### src/rtl/pipe_pkg.sv
// Shared constants, helpers and stage bundle type for the elastic pipe.
// No ports; imported by pipe_stage and pipe_reg.
`ifndef PIPE_PKG_SV
`define PIPE_PKG_SV

`define PIPE_STAGE_T(W) struct packed { logic v; logic [(W)-1:0] d; }

package pipe_pkg;

    localparam int MAX_DEPTH = 16;

    function automatic int cnt_w(input int depth);
        return $clog2(depth + 1);
    endfunction

endpackage

`endif

### src/rtl/pipe_stage.sv
// One elastic pipeline slot: WIDTH data register plus its valid bit.
// Ports: clk, reset (async low), flush, load, in_v/in_d (source), v/d (held).
module pipe_stage
    import pipe_pkg::*;
#(
    parameter int               WIDTH     = 32,
    parameter logic [WIDTH-1:0] RESET_VAL = '0
) (
    input  logic             clk,
    input  logic             reset,
    input  logic             flush,
    input  logic             load,
    input  logic             in_v,
    input  logic [WIDTH-1:0] in_d,
    output logic             v,
    output logic [WIDTH-1:0] d
);

    always_ff @(posedge clk or negedge reset) begin
        if (!reset) begin
            v <= 1'b0;
            d <= RESET_VAL;
        end else begin
            if (flush) begin
                v <= 1'b0;
            end else if (load) begin
                v <= in_v;
            end
            // Data moves only with a valid word; bubbles leave it stale.
            if (load && in_v) begin
                d <= in_d;
            end
        end
    end

endmodule

### src/rtl/pipe_reg.sv
// Elastic DEPTH-stage pipeline register with valid/ready and flush.
// Ports: clk, reset (async low), in_*, out_*, flush, count (valid stages).
module pipe_reg
    import pipe_pkg::*;
#(
    parameter int               WIDTH     = 32,
    parameter int               DEPTH     = 2,
    parameter logic [WIDTH-1:0] RESET_VAL = '0
) (
    input  logic                       clk,
    input  logic                       reset,
    input  logic                       in_valid,
    output logic                       in_ready,
    input  logic [WIDTH-1:0]           in_data,
    output logic                       out_valid,
    input  logic                       out_ready,
    output logic [WIDTH-1:0]           out_data,
    input  logic                       flush,
    output logic [cnt_w(DEPTH)-1:0]    count
);

    localparam int CW = cnt_w(DEPTH);

    if (DEPTH < 1 || DEPTH > MAX_DEPTH) begin : g_bad_depth
        $error("pipe_reg: DEPTH out of range 1..16");
    end

    typedef `PIPE_STAGE_T(WIDTH) stage_t;

    stage_t           st [DEPTH];
    logic [DEPTH-1:0] rdy;
    logic             acc;
    logic             in_xfer;
    logic             out_xfer;

    // Stage i may load if it is empty or some stage ahead of it frees up.
    // Built with a running OR so no net feeds back into itself.
    always_comb begin
        acc = out_ready;
        rdy = '0;
        for (int i = DEPTH - 1; i >= 0; i--) begin
            acc    = acc | ~st[i].v;
            rdy[i] = acc;
        end
    end

    for (genvar i = 0; i < DEPTH; i++) begin : g_stage
        logic             src_v;
        logic [WIDTH-1:0] src_d;

        if (i == 0) begin : g_head
            assign src_v = in_valid;
            assign src_d = in_data;
        end else begin : g_body
            assign src_v = st[i-1].v;
            assign src_d = st[i-1].d;
        end

        pipe_stage #(
            .WIDTH     (WIDTH),
            .RESET_VAL (RESET_VAL)
        ) u_stage (
            .clk   (clk),
            .reset (reset),
            .flush (flush),
            .load  (rdy[i]),
            .in_v  (src_v),
            .in_d  (src_d),
            .v     (st[i].v),
            .d     (st[i].d)
        );
    end

    assign in_ready  = rdy[0];
    assign out_valid = st[DEPTH-1].v;
    assign out_data  = st[DEPTH-1].d;
    assign in_xfer   = in_valid & in_ready;
    assign out_xfer  = out_valid & out_ready;

    always_ff @(posedge clk or negedge reset) begin
        if (!reset) begin
            count <= '0;
        end else if (flush) begin
            count <= '0;
        end else begin
            count <= count + CW'(in_xfer) - CW'(out_xfer);
        end
    end

endmodule

### config.mk
export PLATFORM = asap7
export DESIGN_NAME = pipe_reg
export DESIGN_NICKNAME = d
export VERILOG_FILES = /design/src/rtl/pipe_pkg.sv /design/src/rtl/pipe_stage.sv /design/src/rtl/pipe_reg.sv
export SDC_FILE = /design/constraint.sdc
export NUM_CORES = 1
export LEC_CHECK = 0
export ABC_AREA = 1
export BUFFER_PORTS_ARGS = -buffer_cell BUFx2_ASAP7_75t_R
export CORE_ASPECT_RATIO = 1.75
export CORE_MARGIN = 1
export CORE_UTILIZATION = 50
export CORNER = BC
export CTS_CLUSTER_DIAMETER = 50
export DETAILED_ROUTE_END_ITERATION = 8
export GPL_TIMING_DRIVEN = 0
export PLACE_DENSITY = 0.75
export SLEW_MARGIN = 20
export SYNTH_ARGS = -nofsm -noshare
export SYNTH_HDL_FRONTEND = slang
export SYNTH_SLANG_ARGS = --single-unit
### constraint.sdc
# times in ps, capacitances in fF
create_clock -name clk -period 170 [get_ports clk]
set_clock_uncertainty 10 [all_clocks]
set_input_delay 25.5 -clock clk [delete_from_list [all_inputs] [get_ports clk]]
set_output_delay 25.5 -clock clk [all_outputs]
set_load 5 [all_outputs]
==> metrics.txt, run 1 <==
DRC=0; Routed WL=893 um; M4 Routed Length=75 um; Design Power=1.62 mW; Distinct cells, synth=20; vias in the first global route=3199; cell taking the most area after synthesis=DFFASRHQNx1; r2r worst-path depth=7; Clock transition at path regs=16 ps; CORE AREA=82.1 um2; RR Startpoint=g_stage[1].u_stage.v; wire length on M2=263 um; root buf cell=BUFx4; CTS tree=built; warnings from Yosys=1; Die H=14.2 um; Buf/Inv on CP=3; Detail Route Antenna Nets=0; measured slew at the worst slew-check pin=234 ps; Worst-Skew Late Latency=46 ps; Place WS=-8.97 ps; Buffers on Ports=72; most used cell, CP=BUFx6f; share of post-route cells with drive strength above 1=55.9%; routability cong.=0.540; failing checks=setup timing; highest routed layer=M5; VDD IR max=4600 uV; Starting Density=52.0%; Slew Limit Fails=0; DP Cell Count=493; hold path startpoint=in_data[16]; Critical Path Stages=7; nature of the critical path endpoint=flip-flop; Worst R2R Setup Slack=-15 ps; row cnt=44; first-pass GRT wire length=1420 um; Ports=73; period utilization=109%; Fmax=5410 MHz; grt ovf=0; syn avg cell area=0.161 um2; crit path kind=reg -> reg; TritonCTS Buffers=9; ANT cells=0; cells after synthesis=266; initial DRC count=27; RSZ-0062 raised after global routing=yes; hold depth=4; Area growth syn-to-layout=55.1%; clock sink total=68; post-DR vias/cell=5.30; Via Count=3160; Startpoint Class=flip-flop; Reg-to-Reg End=g_stage[1].u_stage.d[26]; DRT Pass-1 Iters=4; sequential fraction of the synthesis area=60.4%; ranking of synthesized cells by area=DFFASRHQNx1, OA21x2, NAND2x1; Static Leak=33.1 nW; total number of H-tree levels=3; ys flop type=DFFASRHQNx1; Critical-path top delay cell=DFFASRHQNx1; GRT Resource Usage Total=9.10%; nets=541; status=complete, but fails checks; WP data arrival=207 ps; CP Max Fanout=6; wire per inst=1.50 um; final period demand of the worst path=185 ps; WL M3=505 um; WHS=3.81 ps; slowest stage delay, CP=50 ps; area share of the largest cell type after synthesis=60.4%; Setup-failing EPs final=67; Hold Path Class=in -> reg; detailed placement HPWL=545 um; Max transition margin=26.9%; Worst Slack Setup Final=-14.9 ps; Hold Fails Final Rpt=0; mapped cell area=42.7 um2; data required time of the worst path=193 ps; CTS Buffer Depth=2; Power Density=24500 nW/um2; Async S/R FF share, synth=100%; filler instances=384; delay-heaviest family, CP=flip-flops; Die ar.=128 um2; largest net degree at the start of global routing=69; Final Non-Filler Cells=596; die width=8.99 um; flops & latches, synth=68; Max-cap violations=0; CP Cell Sequence=NOR2x2 > BUFx6f > BUFx6f > NOR2x2 > BUFx6f > NAND2x1 > OA21x2; Hold EP=g_stage[0].u_stage.d[16]
-- kinds of logic (layout without fill, tap and decap cells) --
logic type | Yosys count | after routing | share of synthesized area [%]
xor gates and xnor gates | 1 | 1 | 0.410
DFF | 68 | 68 | 60.4
AOI/OAI and AO/OA | 69 | 69 | 15.8
and+or+nand+nor | 74 | 75 | 15.6
buffers and inverters | 53 | 227 | 7.75
other | 1 | 68 | 0.102
-- area by class of cell --
| cell class | instances | area (um2) | area share (%) |
|---|---|---|---|
| plain buffers | 13 | 2.10 | 3.17 |
| clock buffers | 15 | 1.84 | 2.77 |
| inverters | 40 | 1.78 | 2.69 |
| multi-input cells | 145 | 16.5 | 24.9 |
| flip-flops and latches | 68 | 25.8 | 38.9 |
| well taps | 88 | 2.57 | 3.87 |
| tie cells | 68 | 2.97 | 4.49 |
| repair buffers | 159 | 12.7 | 19.2 |
-- cells in the final DEF (no fill, tap or decap), types with 18 or more instances in the layout --
cell,synthesis,routed
BUFx2,4,143
DFFASRHQNx1,68,68
TIEHIx1,1,68
INVx1,39,38
OA21x2,34,34
NOR2x2,2,26
AO21x1,24,24
NAND2x2,0,24
BUFx6f,2,18
-- what timing repair did --
item,4_1_cts,5_1_grt
setup buffers,9,1
setup endpoints to repair,58,67
hold buffers,70,0
endpoints found under the hold margin,36,0
pin swaps,5,2
gates resized for setup,56,37
gates cloned,8,0
-- state kept, by name, indices dropped and copies added, names as in the netlist --
register           count
g_stage.u_stage.d     64
g_stage.u_stage.v      2
count                  2
-- through the flow --
stage	instance area, um2	setup TNS, ps	utilization [%]
CTS	64.2	-440	78.2
global route	66.2	-1082	80.7
global placement	53.5	-57.4	65.1
floorplan	45.6	0	-
detailed placement	53.5	-118	65.1
finish	66.2	-730	80.7
-- power breakdown --
part / internal (mW) / switching (mW) / leakage, nW
combinational: 0.228 / 0.265 / 23.6
clock: 0.266 / 0.198 / 1.50
sequential: 0.605 / 0.0595 / 8.04
-- tightest hold or removal path, cell delays in order --
cell and delay, ps:
BUFx2 10, BUFx2 12, BUFx2 12, AO21x1 13
-- synthesized netlist by cell type (2+ instances only) --
master        n
OA21x2       34
INVx1        39
NAND2x1      34
NOR2x1       33
BUFx3         5
DFFASRHQNx1  68
AND2x2        3
BUFx2         4
AO21x2        8
BUFx6f        2
AOI21x1       2
BUFx12f       2
NOR2x2        2
AO21x1       24
-- worst max-delay path by stage --
stage	startpoint	endpoint	slack (ps)
finish	g_stage[1].u_stage.v	g_stage[1].u_stage.d[26]	-15
global route	g_stage[1].u_stage.v	g_stage[1].u_stage.d[26]	-20
CTS	g_stage[1].u_stage.v	in_ready	-16
detailed placement	g_stage[1].u_stage.v	g_stage[1].u_stage.d[25]	-9
global placement	g_stage[1].u_stage.v	g_stage[1].u_stage.d[25]	-6
floorplan	g_stage[1].u_stage.v	count[1]	4
-- metal layers --
| layer | global-route usage (%) | up-vias |
|---|---|---|
| M7 | 0 | - |
| M4 | 3.34 | 52 |
| M1 | - | 1224 |
| M6 | 0 | 0 |
| M3 | 20.2 | 164 |
| M2 | 16.0 | 1720 |
| M5 | 4.73 | 0 |
(Power assumes the default switching activity.)
==> run 2: changes to the inputs <==
- BUFFER_PORTS_ARGS: -buffer_cell BUFx2_ASAP7_75t_R -> -buffer_cell BUFx4_ASAP7_75t_R
==> metrics.txt, run 2 (synthesized netlist as in run 1, its figures left out) <==
status=complete, but fails checks; failing checks=hold timing, setup timing; top flop regs=g_stage.u_stage.d (64), count (2), g_stage.u_stage.v (2); crit path kind=reg -> reg; Buf/Inv on CP=3; Critical-path top delay cell=DFFASRHQNx1; nature of the critical path endpoint=flip-flop; max reg flops=64; share of post-route cells with drive strength above 1=50.5%; clock sink total=68; Power Density=23100 nW/um2; final period demand of the worst path=183 ps; DP Cell Count=493; Die H=14.2 um; post-DR vias/cell=5.37; data required time of the worst path=191 ps; Reg with most FFs=g_stage.u_stage.d; initial DRC count=17; most common cell after layout, fill and taps aside=BUFx4; Via Count=3204; highest routed layer=M5; Setup-failing EPs final=67; Area growth syn-to-layout=55.9%; slowest stage delay, CP=50 ps; ANT cells=0; Die ar.=128 um2; Clock transition at path regs=14 ps; Hold Fails Final Rpt=1; Buffers on Ports=72; CTS Buffer Depth=2; Max transition margin=56.0%; Slew Limit Fails=0; detailed placement HPWL=558 um; Detail Route Antenna Nets=0; Starting Density=52.0%; wire per inst=1.50 um; Design Power=1.54 mW; VDD IR max=5830 uV; root buf cell=BUFx4; Startpoint Class=flip-flop; CP Max Fanout=7; WP data arrival=204 ps; row cnt=44; commonest non-fill, non-tap cells in the layout=BUFx4, BUFx2, DFFASRHQNx1, TIEHIx1, INVx1; grt ovf=0; vias in the first global route=3159; setup_tns=-545 ps; total number of H-tree levels=3; Static Leak=33.8 nW; RSZ-0062 raised after global routing=yes; Final Non-Filler Cells=597; Worst Slack Setup Final=-12.7 ps; routability cong.=0.520; Fmax=5470 MHz; GRT Resource Usage Total=8.65%; wire length on M2=276 um; nets=545; DRC=0; Ports=73; die width=8.99 um; M4 Routed Length=85 um; CP Cell Sequence=NOR2x2 > BUFx3 > NOR2x2 > BUFx6f > BUFx3 > NAND2x1 > OA21x2; Worst-Skew Late Latency=45 ps; largest net degree at the start of global routing=69; delay-heaviest family, CP=buffers and inverters; Max-cap violations=0; first-pass GRT wire length=1370 um; WHS=-3.25 ps; WL M3=488 um; Routed WL=894 um; TritonCTS Buffers=9; Hold Path Class=in -> async; measured slew at the worst slew-check pin=141 ps; period utilization=107%; DRT Pass-1 Iters=4; CTS tree=built; CORE AREA=82.1 um2
## run 2: worst paths after layout
path | startpoint | endpoint | slack [ps] | cells past startpoint
setup / recovery | g_stage[1].u_stage.v | g_stage[1].u_stage.d[0] | -13 | 7
hold / removal | reset | g_stage[1].u_stage.d[8] | -3 | 2
hold reg to reg | g_stage[0].u_stage.d[30] | g_stage[1].u_stage.d[30] | 38 | 2
min in group clk | in_data[15] | g_stage[0].u_stage.d[15] | 3 | 3
setup reg to reg | g_stage[1].u_stage.v | g_stage[1].u_stage.d[0] | -13 | 7
max in group asynchronous | reset | g_stage[1].u_stage.d[0] | 113 | 2
## run 2: worst reg2reg max path: cells and delay by family (launching register included)
family / cells / stage delay (ps)
simple gates: 3 / 34
compound gates: 1 / 17
buf+inv: 3 / 58
flops: 1 / 50
## run 2: stage by stage
stage | hold WS, ps | instance area (um2) | util, % | setup slack, ps
final | -3.25 | 66.6 | 81.1 | -12.7
after global routing | 0.197 | 66.6 | 81.1 | -18.1
after CTS | 0.0254 | 63.5 | 77.3 | -11.6
after detailed placement | 30.9 | 55.5 | 67.6 | -7.55
after global placement | 30.6 | 55.5 | 67.6 | -6.87
after floorplan | -1.40 | 45.6 | - | 3.72
## run 2: where the power goes
part | internal (mW) | total, mW | switching (mW)
registers | 0.605 | 0.655 | 0.0500
clock network | 0.167 | 0.349 | 0.181
logic | 0.275 | 0.534 | 0.259
## run 2: final cells by class
cell class | instances | area, um2
plain buffers | 12 | 2.33
clock buffers | 12 | 1.24
fillers | 369 | 15.5
inverters | 40 | 1.79
multi-input cells | 144 | 14.7
flip-flops and latches | 68 | 25.8
well taps | 88 | 2.57
tie cells | 68 | 2.97
repair buffers | 165 | 15.2
## run 2: what timing repair did
item                       in CTS  in global routing
hold buffers                   59                  9
setup buffers                   8                  8
setup endpoints to repair      60                 66
pin swaps                       4                  3
gates resized for setup        40                 34
hold endpoints to repair       85                  9
gates cloned                    6                  3
## run 2: metal layers
metal,GRT usage (%),vias up
M7,0,-
M1,-,1229
M5,3.62,0
M4,3.34,52
M3,18.7,200
M6,0,0
M2,16.5,1723
==> run 3: changes to the inputs <==
- CTS_BUF_LIST: default -> BUFx8_ASAP7_75t_R BUFx16f_ASAP7_75t_R
- MAX_ROUTING_LAYER: default -> M5
==> metrics.txt, run 3 (synthesized netlist as in run 1, its figures left out) <==
Power Density=25700 nW/um2; CORE AREA=82.1 um2; clock sink total=68; Die H=14.2 um; Setup-failing EPs final=60; Design Power=1.60 mW; Final Non-Filler Cells=554; CTS tree=built; area of the multi-input gates=13.7 um2; post-DR vias/cell=5.28; WP data arrival=196 ps; Die ar.=128 um2; Clock Power Share=28.7%; WHS=-0.290 ps; Place WS=-7.61 ps; Detail Route Antenna Nets=0; Hold Path Class=in -> async; die width=8.99 um; nets=502; NetSw=0.480 mW; most common cell after layout, fill and taps aside=BUFx4; Worst Slack Setup Final=-8.82 ps; wire length on M2=251 um; first-pass GRT wire length=1290 um; period utilization=105%; Routed WL=792 um; grt ovf=0; Reg with most FFs=g_stage.u_stage.d; Starting Density=52.0%; DP Cell Count=493; data required time of the worst path=187 ps; Startpoint Class=flip-flop; measured slew at the worst slew-check pin=149 ps; Util after Layout=75.7%; Comb pwr share=30.6%; Ports=73; Max transition margin=53.4%; crit path kind=reg -> reg; root buf cell=BUFx8; CTS Buffer Depth=2; Area growth syn-to-layout=45.6%; top flop regs=g_stage.u_stage.d (64), count (2), g_stage.u_stage.v (2); max reg flops=64; Buffers on Ports=72; ANT cells=0; vias in the first global route=2994; share of post-route cells with drive strength above 1=41.8%; wire per inst=1.43 um; DRC=0; Fmax=5590 MHz; M4 Routed Length=67 um; detailed placement HPWL=558 um; register area=25.8 um2; routability cong.=0.570; row cnt=44; final period demand of the worst path=179 ps; Sw Share=30.0%; CP Max Fanout=3; Static Leak=30.4 nW; setup_tns=-353 ps; TritonCTS Buffers=9; Sequential Power Share=40.7%; Hold Fails Final Rpt=1; Max-cap violations=0; Slew Limit Fails=0; Via Count=2923; VDD IR max=6280 uV; Worst-Skew Late Latency=39 ps; commonest non-fill, non-tap cells in the layout=BUFx4, DFFASRHQNx1, TIEHIx1; Clock transition at path regs=10 ps; total number of H-tree levels=3; RSZ-0062 raised after global routing=yes; failing checks=hold timing, setup timing; status=complete, but fails checks; largest net degree at the start of global routing=69; filler instances=411; nature of the critical path endpoint=flip-flop; DRT Pass-1 Iters=2; WL M3=426 um; initial DRC count=47; Int Pwr=1.12 mW; GRT Resource Usage Total=10.7%
run 3: layout make-up:
| cell class | instances | share of cell area [%] |
|---|---|---|
| Multi-Input combinational cell | 144 | 22.0 |
| Inverter | 40 | 2.88 |
| Buffer | 13 | 3.42 |
| Sequential cell | 68 | 41.5 |
| Clock buffer | 10 | 2.81 |
| Tie cell | 68 | 4.78 |
| Clock inverter | 2 | 0.141 |
| Timing Repair Buffer | 121 | 18.3 |
| Tap cell | 88 | 4.13 |
run 3: per-stage QoR:
step                      hold WS [ps]  cell area, um2
after floorplan                  -1.40            45.6
after global placement            30.6            55.5
after detailed placement          30.9            55.5
after CTS                         4.97            61.4
after global routing              4.92            62.2
final                           -0.290            62.2
run 3: power by group through the flow:
stage,clock (mW),sequential [mW],combinational [mW]
after floorplan,0,0.655,0.294
after global placement,0,0.659,0.448
after detailed placement,0,0.660,0.451
after CTS,0.465,0.651,0.484
after global routing,0.480,0.654,0.509
final,0.458,0.650,0.490
run 3: critical path, cell delays in order (launching register included):
cell and delay [ps]:
DFFASRHQNx1 49, NOR2x2 14, BUFx3 16, AOI21x1 12
BUFx3 18, NAND2x2 8, AOI21x1 12, AND2x2 19
NOR2x1 7
run 3: worst paths after layout:
kind	startpoint	to	slack (ps)	cells past startpoint
max in group asynchronous	reset	g_stage[1].u_stage.d[1]	106	2
setup reg to reg	g_stage[1].u_stage.v	count[1]	-9	8
min in group clk	in_data[24]	g_stage[0].u_stage.d[24]	6	3
setup / recovery	g_stage[1].u_stage.v	count[1]	-9	8
hold reg to reg	g_stage[0].u_stage.d[7]	g_stage[1].u_stage.d[7]	38	2
hold / removal	reset	g_stage[1].u_stage.d[8]	-0.3	2
run 3: per-layer routing:
metal  global-route usage [%]  vias up  part of all wire, %
M7                          -        -                    0
M6                          -        0                    0
M5                       3.89        0                  5.9
M4                       3.04       56                  8.5
M3                       18.1      165                   54
M2                       14.9     1560                   32
M1                          -     1142                    -
run 3: timing repair:
action	4_1_cts	5_1_grt
pin swaps	2	2
cloned	2	2
gates resized for setup	21	13
setup buffers	8	1
hold endpoints to repair	35	0
hold buffers	36	0
setup endpoints to repair	60	67
